<file path="src/rtl/seg_pkg.sv">
// seg_pkg: shared types and constants for the 7-segment display blocks.
//   state_e  - scan controller states {IDLE, SHOW, GAP}
//   SEG_BLANK - all segments off (active-low), decimal point off
//   SEG_LUT  - hex digit -> active-low {dp,g,f,e,d,c,b,a}; A-F use the
//              lowercase b and d shapes so they stay distinct from 8 and 0
package seg_pkg;

    typedef enum logic [1:0] {
        IDLE = 2'd0,
        SHOW = 2'd1,
        GAP  = 2'd2
    } state_e;

    localparam logic [7:0] SEG_BLANK = 8'hFF;

    // Entry 15 is listed first so that SEG_LUT[n] is the pattern for nibble n.
    localparam logic [15:0][7:0] SEG_LUT = {
        8'h8E, 8'h86, 8'hA1, 8'hC6,   // F E d C
        8'h83, 8'h88, 8'h90, 8'h80,   // b A 9 8
        8'hF8, 8'h82, 8'h92, 8'h99,   // 7 6 5 4
        8'hB0, 8'hA4, 8'hF9, 8'hC0    // 3 2 1 0
    };

endpackage

</file>
<file path="src/rtl/seg_hex_decode.sv">
// seg_hex_decode: combinational hex nibble to active-low segment decoder.
//   nibble - 4-bit value 0..F
//   seg_n  - active-low {dp,g,f,e,d,c,b,a}, dp always 1
module seg_hex_decode
    import seg_pkg::*;
(
    input  logic [3:0] nibble,
    output logic [7:0] seg_n
);

    assign seg_n = SEG_LUT[nibble];

endmodule

</file>
<file path="src/rtl/seg_scan_ctrl.sv">
// seg_scan_ctrl: time-multiplexed scan controller for a common-anode
// 7-segment display. Each enabled digit is lit for DWELL_CYC cycles,
// followed by BLANK_CYC dark cycles; digit data is snapshotted once per frame.
//   clk, rst    - clock, synchronous active-high reset
//   scan_en     - 1 = scanning enabled
//   digit_mask  - per-position participation in the scan
//   digit_data  - nibble for digit i at [4i+3:4i]
//   dig_en_n    - active-low digit enables (one low or all high)
//   num         - nibble of the lit digit, 0 when dark
//   seg_n       - active-low segment pattern {dp,g,f,e,d,c,b,a}
//   frame_tick  - one-cycle pulse coincident with the first digit of a frame
// Optional: define SEG_LZB_EN for leading-zero blanking.
module seg_scan_ctrl
    import seg_pkg::*;
#(
    parameter int DIGITS    = 8,
    parameter int DWELL_CYC = 100000,
    parameter int BLANK_CYC = 1000
)(
    input  logic                  clk,
    input  logic                  rst,
    input  logic                  scan_en,
    input  logic [DIGITS-1:0]     digit_mask,
    input  logic [4*DIGITS-1:0]   digit_data,
    output logic [DIGITS-1:0]     dig_en_n,
    output logic [3:0]            num,
    output logic [7:0]            seg_n,
    output logic                  frame_tick
);

    localparam int IW   = $clog2(DIGITS);
    localparam int TMAX = (DWELL_CYC > BLANK_CYC) ? DWELL_CYC : BLANK_CYC;
    // Floor of one bit keeps the counter legal when both periods are 1.
    localparam int TW   = (TMAX > 1) ? $clog2(TMAX) : 1;
    localparam logic [TW-1:0] DWELL_LAST = TW'(DWELL_CYC - 1);
    localparam logic [TW-1:0] BLANK_LAST = TW'((BLANK_CYC > 0) ? BLANK_CYC - 1 : 0);

    state_e                state;
    logic [IW-1:0]         idx;
    logic [TW-1:0]         timer;
    logic [4*DIGITS-1:0]   snapshot;

    logic [IW-1:0]         low_idx, up_idx, tgt_idx;
    logic                  up_found, fresh, last, adv;
    logic [3:0]            tgt_num;
    logic [DIGITS-1:0]     tgt_en_n;
    logic                  tgt_blank;
    logic [7:0]            tgt_seg;

`ifdef SEG_LZB_EN
    logic [DIGITS-1:0]     blank_q, lz_fresh;

    // Positions enabled at snapshot that sit above the highest enabled
    // nonzero nibble are blanked; the lowest enabled position never is.
    function automatic logic [DIGITS-1:0] lz_blank(input logic [4*DIGITS-1:0] d,
                                                   input logic [DIGITS-1:0]   m);
        logic              seen, low_done;
        logic [DIGITS-1:0] b;
        b    = '0;
        seen = 1'b0;
        for (int i = DIGITS - 1; i >= 0; i--) begin
            if (m[i]) begin
                if (d[4*i +: 4] != 4'h0) seen = 1'b1;
                b[i] = !seen;
            end
        end
        low_done = 1'b0;
        for (int i = 0; i < DIGITS; i++) begin
            if (m[i] && !low_done) begin
                b[i]     = 1'b0;
                low_done = 1'b1;
            end
        end
        return b;
    endfunction

    assign lz_fresh = lz_blank(digit_data, digit_mask);
`endif

    // Next-digit selection and the output values for a digit about to be lit.
    // A fresh frame (start from IDLE, or wrap) reads the live data instead of
    // the snapshot so the lit nibble matches the snapshot being taken.
    always_comb begin
        low_idx  = '0;
        up_idx   = '0;
        up_found = 1'b0;
        for (int i = DIGITS - 1; i >= 0; i--) begin
            if (digit_mask[i]) low_idx = IW'(i);
            if (digit_mask[i] && (IW'(i) > idx)) begin
                up_idx   = IW'(i);
                up_found = 1'b1;
            end
        end
        fresh   = (state == IDLE) || !up_found;
        tgt_idx = fresh ? low_idx : up_idx;

        tgt_num  = 4'h0;
        tgt_en_n = '1;
        for (int i = 0; i < DIGITS; i++) begin
            if (IW'(i) == tgt_idx) begin
                tgt_num     = fresh ? digit_data[4*i +: 4] : snapshot[4*i +: 4];
                tgt_en_n[i] = 1'b0;
            end
        end
`ifdef SEG_LZB_EN
        tgt_blank = fresh ? lz_fresh[tgt_idx] : blank_q[tgt_idx];
`else
        tgt_blank = 1'b0;
`endif
        last = (state == SHOW) ? (timer == DWELL_LAST) : (timer == BLANK_LAST);
        adv  = (state == IDLE) ||
               ((state == GAP) && last) ||
               ((state == SHOW) && last && (BLANK_CYC == 0));
    end

    seg_hex_decode u_dec (
        .nibble (tgt_num),
        .seg_n  (tgt_seg)
    );

    always_ff @(posedge clk) begin
        if (rst) begin
            state      <= IDLE;
            idx        <= '0;
            timer      <= '0;
            snapshot   <= '0;
            dig_en_n   <= '1;
            num        <= 4'h0;
            seg_n      <= SEG_BLANK;
            frame_tick <= 1'b0;
`ifdef SEG_LZB_EN
            blank_q    <= '0;
`endif
        end else begin
            frame_tick <= 1'b0;
            if (!scan_en) begin
                state    <= IDLE;
                timer    <= '0;
                dig_en_n <= '1;
                num      <= 4'h0;
                seg_n    <= SEG_BLANK;
            end else if (adv) begin
                // Mask is consulted only here, so a cleared bit never cuts a dwell short.
                timer <= '0;
                if (digit_mask == '0) begin
                    state    <= IDLE;
                    dig_en_n <= '1;
                    num      <= 4'h0;
                    seg_n    <= SEG_BLANK;
                end else begin
                    state    <= SHOW;
                    idx      <= tgt_idx;
                    dig_en_n <= tgt_en_n;
                    num      <= tgt_blank ? 4'h0 : tgt_num;
                    seg_n    <= tgt_blank ? SEG_BLANK : tgt_seg;
                    if (fresh) begin
                        snapshot   <= digit_data;
                        frame_tick <= 1'b1;
`ifdef SEG_LZB_EN
                        blank_q    <= lz_fresh;
`endif
                    end
                end
            end else if ((state == SHOW) && last) begin
                state    <= GAP;
                timer    <= '0;
                dig_en_n <= '1;
                num      <= 4'h0;
                seg_n    <= SEG_BLANK;
            end else begin
                timer <= timer + 1'b1;
            end
        end
    end

endmodule

</file>
<file path="config.mk">
export PLATFORM = asap7
export DESIGN_NAME = seg_scan_ctrl
export DESIGN_NICKNAME = d
export VERILOG_FILES = /design/src/rtl/seg_pkg.sv /design/src/rtl/seg_hex_decode.sv /design/src/rtl/seg_scan_ctrl.sv
export SDC_FILE = /design/constraint.sdc
export NUM_CORES = 1
export LEC_CHECK = 0
export ABC_CLOCK_PERIOD_IN_PS = 491
export BUFFER_PORTS_ARGS = -buffer_cell BUFx2_ASAP7_75t_R
export CORE_MARGIN = 1.2
export CORE_UTILIZATION = 45
export CORNER = BC
export DETAILED_ROUTE_END_ITERATION = 10
export GPL_TIMING_DRIVEN = 0
export MAX_ROUTING_LAYER = M5
export PLACE_DENSITY = 0.66
export SLEW_MARGIN = 20
export SYNTH_ARGS = -nofsm -noshare
export SYNTH_HDL_FRONTEND = slang
export SYNTH_HIERARCHICAL = 1
export SYNTH_MINIMUM_KEEP_SIZE = 0
export SYNTH_SLANG_ARGS = --single-unit
export TNS_END_PERCENT = 100
</file>
<file path="constraint.sdc">
# times in ps, capacitances in fF
create_clock -name clk -period 491 [get_ports clk]
set_input_delay 49.1 -clock clk [delete_from_list [all_inputs] [get_ports clk]]
set_output_delay 49.1 -clock clk [all_outputs]
set_load 0.5 [all_outputs]
</file>
==> reports/results.txt, run 1 <==
run status - finished, final reports clean
drt wl/cell - 2.00 µm
worst min path class - input port to flip-flop
RSZ-0062 raised after global routing - false
port bufs - 62
hold buffers post-CTS - 0
Inserted Clock Buffers - 9
number of max-cap violations - 0
largest net degree at the start of global routing - 15
setup violators final - 0
Remaining DRCs - 0
fin. max-slew vios - 0
Seq/Total Area, Yosys - 34.4%
WS Path Type - flip-flop to flip-flop
Clock Path Buffers - 2
Yosys warning count - 33
Top Ports - 64
worst slew pin tran - 54.7 ps
adder-cell share of the synthesized area - 0.413%
async set-reset flop share out of synthesis - 0%
Compound-Gate Fraction of Synth Area - 30.7%
Inserted Diodes - 0
min cycle time layout - 381 ps
Cell Rows - 43
Worst setup EP type - flip-flop
total net switching power - 0.214 mW
Final TNS setup - 0 ps
CTS tree - built
Internal Pwr Total - 0.464 mW
core area - 137 µm²
final period utilization - 77.6%
sw frac - 31.6%
Seq pwr share - 39.0%
Fmax achieved - 2.62 GHz
FF+latch count, synth - 75
clk_skew - 3.15 ps
First DRT Iteration DRCs - 149
xor and xnor area share after synthesis - 1.26%
Fin Hold WS - 10.0 ps
nets - 619
initial cell density of the core - 46.3%
Reg clk slew, reported paths - 20 ps
Root Driver - BUFx4
Mapped Cells - 503
Avg Cell Area, Syn - 0.126 µm²
Final Wtd Congestion - 0.624
DRT antenna net count - 0
Worst VDD drop - 3.69 mV
Placement Cell Area - 70.6 µm²
Yosys cell types - 43
grt ovf - 0
clock group share of total power - 29.4%
combinational family with the most area after synthesis - compound AO/OA/AOI/OAI gates
Mapped Area - 63.5 µm²
H-tree levels - 3
GRT Total Usage - 10.4%
pwr/cell area - 9320 nW/µm²
Max-slew headroom - 82.9%
die height - 14.3 µm
First-pass DRT Iterations - 4
final WL - 1330 µm
net count after synthesis - 546
first-pass GRT wire length - 2140 µm
# resized after CTS - 0
Die ar. - 204 µm²
Via density - 7.12
Leakage - 46.3 nW
Post-DP HPWL - 1020 µm
Post-CTS Setup Inserts - 0
vias in the first global route - 4435
crit path launch type - flip-flop
clk sinks - 75
CP Data Required Time - 529 ps
Hold Fails Final Rpt - 0
prevailing post-synth register cell - DFFHQNx1
CP Max Fanout - 10
simple-gate area share of the yosys netlist - 23.4%
combinational power share - 31.6%
share of cells above drive strength 1 - 39.2%
Area Growth Syn to Fin - 14.6%
FILL cells - 752
Worst-Skew Late Latency - 49 ps
Data arrival, critical path - 419 ps
vias - 4746
die width - 14.3 µm
post-route cell area - 72.8 µm²
==> stage by stage <==
stage | utilization [%] | cells | setup slack, ps | total power, mW
floorplan | - | 503 | 136 | 0.452
global placement | 51.4 | 651 | 106 | 0.486
detailed placement | 51.4 | 651 | 106 | 0.487
CTS | 53.0 | 667 | 115 | 0.680
global route | 53.0 | 667 | 101 | 0.698
finish | 53.0 | 667 | 110 | 0.678
==> cells in the mapped netlist, types with 6 or more instances <==
master | count | area, µm²
DFFHQNx1 | 75 | 21.9
NAND2x1 | 66 | 5.77
OA211x2 | 57 | 6.65
INVx1 | 54 | 2.36
AO21x1 | 34 | 2.97
AND3x1 | 30 | 2.62
BUFx2 | 20 | 1.46
NOR2x1 | 16 | 1.40
AO32x1 | 13 | 1.52
OR2x2 | 13 | 1.14
AOI22x1 | 12 | 1.75
AND2x2 | 11 | 0.962
BUFx6f | 9 | 1.31
AOI211x1 | 8 | 1.40
OAI21x1 | 8 | 0.933
AO22x1 | 7 | 0.919
AOI21x1 | 7 | 0.816
OA21x2 | 7 | 0.714
OR3x1 | 7 | 0.612
BUFx3 | 6 | 0.525
==> registers in the layout, indices dropped and copies added, names as in the netlist <==
register / flops
frame_tick: 1
num: 4
dig_en_n: 8
state: 2
timer: 17
idx: 3
seg_n: 8
snapshot: 32
==> layer usage <==
| metal | track usage (%) | vias to the layer above | wire length [µm] |
|---|---|---|---|
| M1 | - | 1928 | - |
| M2 | 17.3 | 2556 | 541 |
| M3 | 16.6 | 222 | 665 |
| M4 | 3.06 | 40 | 89 |
| M5 | 1.97 | 0 | 36 |
| M6 | - | 0 | 0 |
| M7 | - | - | 0 |
==> critical path, cell delays in order (launching register included) <==
cell and delay, ps:
DFFHQNx1 43, BUFx6f 18, AND4x2 33, OR3x1 17, BUFx6f 16, OAI21x1 11, BUFx6f 20, AND2x2 17
AO32x1 32, AO32x1 29, OR4x2 43, INVx2 16, AND2x2 22, AND3x1 19, AO21x1 12, INVx1 7
AOI22x1 10
==> path summary, 6_finish.rpt <==
path                            start                  endpoint  slack [ps]  cells past startpoint
max               idx[2]$_SDFFE_PP0P_     seg_n[6]$_SDFFE_PP1P_         110                     16
min                               rst     frame_tick$_SDFF_PP0_          10                      2
max reg2reg       idx[2]$_SDFFE_PP0P_     seg_n[6]$_SDFFE_PP1P_         110                     16
min reg2reg  dig_en_n[1]$_SDFFE_PP1P_  dig_en_n[1]$_SDFFE_PP1P_          35                      1
==> cells in the final DEF (no fill, tap or decap), types with 2 or more instances in the layout <==
cell,count
AND2x2,11
AND2x4,2
AND3x1,30
AND4x1,2
AO21x1,34
AO221x1,2
AO22x1,7
AO31x2,2
AO32x1,13
AOI211x1,8
AOI21x1,7
AOI22x1,12
BUFx2,82
BUFx24,2
BUFx3,6
BUFx4,9
BUFx6f,9
DFFHQNx1,75
INVx1,54
INVx3,2
INVx5,2
INVx6,2
MAJx2,2
NAND2x1,66
NOR2x1,16
OA211x2,57
OA21x2,7
OA22x2,2
OAI21x1,8
OR2x2,13
OR3x1,7
OR4x1,5
OR4x2,4
OR5x1,4
XOR2x2,5
==> cells by family after synthesis <==
logic type | after synthesis
simple gates | 163
flops | 75
fa+ha+maj | 2
xor+xnor | 5
buf+inv | 93
other cells | 1
compound gates | 164
==> cell type report <==
cell class                      count  area [µm²]  area share, %
Sequential cell                    75        21.9           30.0
Clock inverter                      5       0.467          0.641
Inverter                           56        2.54           3.48
Tie cell                            1      0.0437         0.0601
Tap cell                           86        2.51           3.44
Multi-Input combinational cell    334        35.4           48.6
Buffer                             37        3.67           5.05
Clock buffer                       11        1.79           2.46
Timing Repair Buffer               62        4.52           6.21
==> power groups by stage <==
| stage | logic [mW] | registers (mW) | clock network, mW |
|---|---|---|---|
| after floorplan | 0.180 | 0.272 | 0 |
| after global placement | 0.212 | 0.273 | 0 |
| after detailed placement | 0.214 | 0.274 | 0 |
| after CTS | 0.214 | 0.265 | 0.201 |
| after global routing | 0.224 | 0.265 | 0.209 |
| final | 0.214 | 0.265 | 0.200 |
Power figures use the tool's default switching activity.
==> inputs of run 2 (changes only) <==
ABC_CLOCK_PERIOD_IN_PS = 370   (was 491)
clock period = 370 ps   (was 491 ps; I/O delays follow)
==> reports/results.txt, run 2 (same netlist as run 1, synthesis figures left out) <==
run status - finished, final reports clean
Post-DP HPWL - 1020 µm (unchanged)
port bufs - 62 (unchanged)
nets - 629 (+1.6%)
Placement Cell Area - 70.6 µm² (unchanged)
drt wl/cell - 1.99 µm (-0.59%)
core area - 137 µm² (unchanged)
CP Data Required Time - 417 ps (-112 ps)
Fmax achieved - 2.76 GHz (+5.1%)
Remaining DRCs - 0 (unchanged)
most frequent cells in the layout - 83 x BUFx2, 75 x DFFHQNx1, 66 x NAND2x1, 57 x OA211x2, 53 x INVx1
vias - 4810 (+1.3%)
clk sinks - 75 (unchanged)
Cell Rows - 43 (unchanged)
Fin Hold WS - 7.10 ps (-2.92 ps)
fin. max-slew vios - 0 (unchanged)
worst min path class - input port to flip-flop
CP Max Fanout - 10 (unchanged)
WS Path Type - flip-flop to flip-flop
Clock Path Buffers - 2 (unchanged)
Leakage - 47.3 nW (+2.2%)
Root Driver - BUFx4
DR WL M3 - 674 µm (+1.4%)
M4 wire len - 87 µm (-2.2%)
final WL - 1350 µm (+0.90%)
initial cell density of the core - 46.3% (unchanged)
Die ar. - 204 µm² (unchanged)
DRT antenna net count - 0 (unchanged)
Data arrival, critical path - 409 ps (-10 ps)
worst slew pin tran - 55.1 ps (+0.346 ps)
H-tree levels - 3 (unchanged)
CTS tree - built
Worst-Skew Late Latency - 49 ps (about the same)
Max-slew headroom - 82.8% (-0.11 points)
crit path launch type - flip-flop
First DRT Iteration DRCs - 129 (-13%)
die width - 14.3 µm (unchanged)
die height - 14.3 µm (unchanged)
Reg clk slew, reported paths - 20 ps (about the same)
Worst setup EP type - flip-flop
Top Ports - 64 (unchanged)
Hold Fails Final Rpt - 0 (unchanged)
biggest regs - snapshot x32, timer x17
final period utilization - 98.0% (+20 points)
Worst VDD drop - 4.95 mV (+34%)
grt ovf - 0 (unchanged)
Final Wtd Congestion - 0.624 (unchanged)
min cycle time layout - 363 ps (-18.6 ps)
First-pass DRT Iterations - 4 (unchanged)
wl on M2 - 548 µm (+1.3%)
RSZ-0062 raised after global routing - true
pwr/cell area - 12400 nW/µm² (+33%)
top register by number of flip-flops - snapshot
Inserted Clock Buffers - 9 (unchanged)
leading cell type in the layout, fill and taps excluded - BUFx2
vias in the first global route - 4446 (+0.25%)
share of cells above drive strength 1 - 41.3% (+2.0 points)
clk_skew - 3.11 ps (-0.0383 ps)
first-pass GRT wire length - 2140 µm (+0.33%)
Area Growth Syn to Fin - 16.3%
GRT Total Usage - 10.5% (+0.026 points)
largest net degree at the start of global routing - 15 (unchanged)
Final TNS setup - 0 ps (unchanged)
max reg flops - 32 (unchanged)
Final Power - 0.916 mW (+35%)
setup violators final - 0 (unchanged)
Via density - 7.10 (-0.15%)
post-route cell area - 73.9 µm² (+1.5%)
reg-to-reg slack, setup - 7 ps (-102 ps)
number of max-cap violations - 0 (unchanged)
Inserted Diodes - 0 (unchanged)
run 2: changes by cell type in the layout (fill, tap and decap cells not counted), sizes merged:
| cell | change |
|---|---|
| BUF | +10 |
run 2: critical path, stage by stage, from the launching register on:
cell and delay (ps):
DFFHQNx1 43, BUFx6f 18, AND4x2 30, NOR3x1 18, OA22x2 23, BUFx6f 16, AND2x4 16, AO32x2 31
OA211x2 29, OR4x2 41, BUFx6f 18, AND2x4 14, AO32x1 22, AO21x2 18, INVx1 7, AOI22x1 9
run 2: timing repair:
action	in CTS	in global routing
hold endpoints to repair	1	0
endpoints found under the setup margin	3	7
pin swaps	1	8
setup buffers	1	8
resized for setup	2	5
hold buffers	1	0
run 2: layout make-up:
type	count	area (µm²)
fill	755	63.4
tie	1	0.0437
sequential	75	21.9
buffer	37	3.70
timing repair buffer	72	5.50
clock inverter	5	0.467
multi-input combinational	334	35.5
inverter	56	2.55
tap	86	2.51
clock buffer	11	1.79
run 2: worst paths after layout:
check | start | to | depth (start not counted)
setup / recovery | idx[2]$_SDFFE_PP0P_ | seg_n[0]$_SDFFE_PP1P_ | 15
hold / removal | digit_data[7] | snapshot[7]$_SDFFE_PP0P_ | 2
setup reg to reg | idx[2]$_SDFFE_PP0P_ | seg_n[0]$_SDFFE_PP1P_ | 15
hold reg to reg | dig_en_n[1]$_SDFFE_PP1P_ | dig_en_n[1]$_SDFFE_PP1P_ | 1
run 2: metrics by stage:
step | utilization, % | setup slack [ps] | cells
2_1_floorplan | - | 21.0 | 503
3_3_place_gp | 51.4 | -3.07 | 651
3_5_place_dp | 51.4 | -2.89 | 651
4_1_cts | 53.2 | 1.09 | 669
5_1_grt | 53.8 | -0.863 | 677
6_report | 53.8 | 7.45 | 677
run 2: routing by layer:
metal  GRT usage, %  share of wire (%)  vias up
M1                -                  -     1948
M2             17.3                 41     2596
M3             16.7                 50      226
M4             3.10                6.5       40
M5             1.93                2.5        0
M6                -                  0        0
M7                -                  0        -
run 2: where the power goes:
| group | internal (mW) | leakage, nW | switching [mW] |
|---|---|---|---|
| Sequential | 0.335 | 11.7 | 0.0159 |
| Combinational | 0.153 | 33.7 | 0.146 |
| Clock | 0.139 | 1.96 | 0.126 |
| Total | 0.628 | 47.3 | 0.288 |
==> inputs of run 3 (changes only) <==
HOLD_SLACK_MARGIN = 5.0   (was default)
REMOVE_ABC_BUFFERS = 1   (was default)
SKIP_LAST_GASP = 1   (was default)
==> reports/results.txt, run 3 (same netlist as run 1, synthesis figures left out) <==
final period utilization - 97.6% (-0.35 points)
clk sinks - 75 (unchanged)
CTS tree - built
WS Path Type - flip-flop to flip-flop
Inserted Diodes - 0 (unchanged)
wl on M2 - 553 µm (+0.91%)
First-pass DRT Iterations - 4 (unchanged)
final setup margin - 8.76 ps (+1.31 ps)
Fmax achieved - 2.77 GHz (+0.36%)
Crit-path slowest cell - DFFHQNx2
die height - 14.3 µm (unchanged)
pre-CTS setup slack - -104 ps (-101 ps)
Reg clk slew, reported paths - 19 ps (about the same)
GRT Total Usage - 10.1% (-0.37 points)
CP Max Fanout - 8 (-2)
Fin Hold WS - 8.61 ps (+1.51 ps)
port bufs - 63 (+1.6%)
Post-DP HPWL - 862 µm (-16%)
largest net degree at the start of global routing - 66 (+51)
crit path launch type - flip-flop
share of cells above drive strength 1 - 41.5% (+0.24 points)
initial cell density of the core - 46.3% (unchanged)
DR WL M3 - 666 µm (-1.2%)
first-pass GRT wire length - 2110 µm (-1.7%)
H-tree levels - 3 (unchanged)
top register by number of flip-flops - snapshot
CP Data Required Time - 404 ps (-12 ps)
min cycle time layout - 361 ps (-1.31 ps)
Via density - 7.18 (+1.1%)
Die ar. - 204 µm² (unchanged)
Root Driver - BUFx4
Final TNS setup - 0 ps (unchanged)
Final Wtd Congestion - 0.608 (-2.6%)
most frequent cells in the layout - 70 x DFFHQNx1, 65 x NAND2x1, 64 x BUFx2, 57 x OA211x2, 53 x INVx1
worst min path class - input port to flip-flop
Area Growth Syn to Fin - 15.8%
Data arrival, critical path - 396 ps (-14 ps)
Top Ports - 64 (unchanged)
Final Util - 53.6% (-0.24 points)
CP top delay family - compound AO/OA/AOI/OAI gates
slowest cell delay on critical path - 48 ps (+5 ps)
M4 wire len - 98 µm (+13%)
drt wl/cell - 2.00 µm (+0.74%)
Hold Fails Final Rpt - 0 (unchanged)
die width - 14.3 µm (unchanged)
vias - 4857 (+0.98%)
number of max-cap violations - 0 (unchanged)
final WL - 1350 µm (+0.59%)
vias in the first global route - 4442 (-0.090%)
Cell Rows - 43 (unchanged)
Worst Reg-to-Reg Cells - 15 (unchanged)
grt ovf - 0 (unchanged)
Remaining DRCs - 0 (unchanged)
biggest regs - snapshot x32, timer x17
fin. max-slew vios - 0 (unchanged)
setup violators final - 0 (unchanged)
Critical Path Stages - 15 (unchanged)
Worst setup EP type - flip-flop
run status - finished, final reports clean
Most Frequent Cell on Critical Path - AO32x1
Leakage - 47.1 nW (-0.51%)
Worst-Skew Late Latency - 48 ps (about the same)
First DRT Iteration DRCs - 139 (+7.8%)
clk_skew - 3.27 ps (+0.157 ps)
Max-slew headroom - 47.1% (-36 points)
pwr/cell area - 12400 nW/µm² (+0.26%)
DRT antenna net count - 0 (unchanged)
core area - 137 µm² (unchanged)
worst slew pin tran - 169 ps (+114 ps)
Worst VDD drop - 5.37 mV (+8.5%)
max reg flops - 32 (unchanged)
RSZ-0062 raised after global routing - true
leading cell type in the layout, fill and taps excluded - DFFHQNx1
nets - 629 (unchanged)
Clock Path Buffers - 2 (unchanged)
Worst Hold Depth - 2 (unchanged)
CP cell instances - BUFx3, AO21x1, AO22x2, OAI21x1, BUFx6f, AND2x2, AO32x1, AO32x1, OR4x2, INVx6, AND2x4, AO32x1, AO21x2, INVx1, AOI22x1
worst path buffer plus inverter count - 4 (unchanged)
Inserted Clock Buffers - 9 (unchanged)
[run 3: changes by cell type in the layout (fill, tap and decap cells not counted), moves of 4 or more]
cell,delta
BUFx3,+24
BUFx2,-19
BUFx6f,-8
DFFHQNx1,-5
DFFHQNx2,+5
BUFx12,+4
[run 3: per-stage QoR]
step	power (mW)	area (µm²)	instances
final	0.914	73.6	676
after CTS	0.892	71.8	657
after floorplan	0.579	59.9	466
after detailed placement	0.626	67.0	615
after global routing	0.941	73.6	676
after global placement	0.624	67.0	615
[run 3: layout make-up]
cell class	instances	area, µm²
fillers	756	63.7
multi-input cells	338	36.0
flip-flops and latches	75	21.9
repair buffers	105	8.49
inverters	56	2.55
well taps	86	2.51
clock buffers	14	1.97
clock inverters	1	0.117
tie cells	1	0.0437
[run 3: worst paths after layout]
check	startpoint	endpoint	slack [ps]
setup / recovery	idx[2]$_SDFFE_PP0P_	seg_n[0]$_SDFFE_PP1P_	9
hold / removal	digit_data[9]	snapshot[9]$_SDFFE_PP0P_	9
setup reg to reg	idx[2]$_SDFFE_PP0P_	seg_n[0]$_SDFFE_PP1P_	9
hold reg to reg	seg_n[6]$_SDFFE_PP1P_	seg_n[6]$_SDFFE_PP1P_	35
[run 3: layer usage]
layer | up-vias | GRT usage (%) | part of all wire (%)
M1 | 1956 | - | -
M3 | 254 | 15.7 | 49
M6 | 0 | - | 0
M7 | - | - | 0
M2 | 2601 | 17.5 | 41
M5 | 0 | 2.05 | 2.6
M4 | 46 | 2.28 | 7.2
[run 3: report_power, final]
part | leakage, nW | internal (mW) | switching [mW]
clock network | 1.78 | 0.139 | 0.110
logic | 33.4 | 0.162 | 0.148
registers | 11.9 | 0.336 | 0.0183
total | 47.1 | 0.637 | 0.277
[run 3: what timing repair did]
action,4_1_cts,5_1_grt
setup buffers,23,18
cloned,3,1
endpoints found under the setup margin,43,21
pin swaps,8,6
endpoints found under the hold margin,1,0
hold buffers,1,0
gates resized for setup,8,3
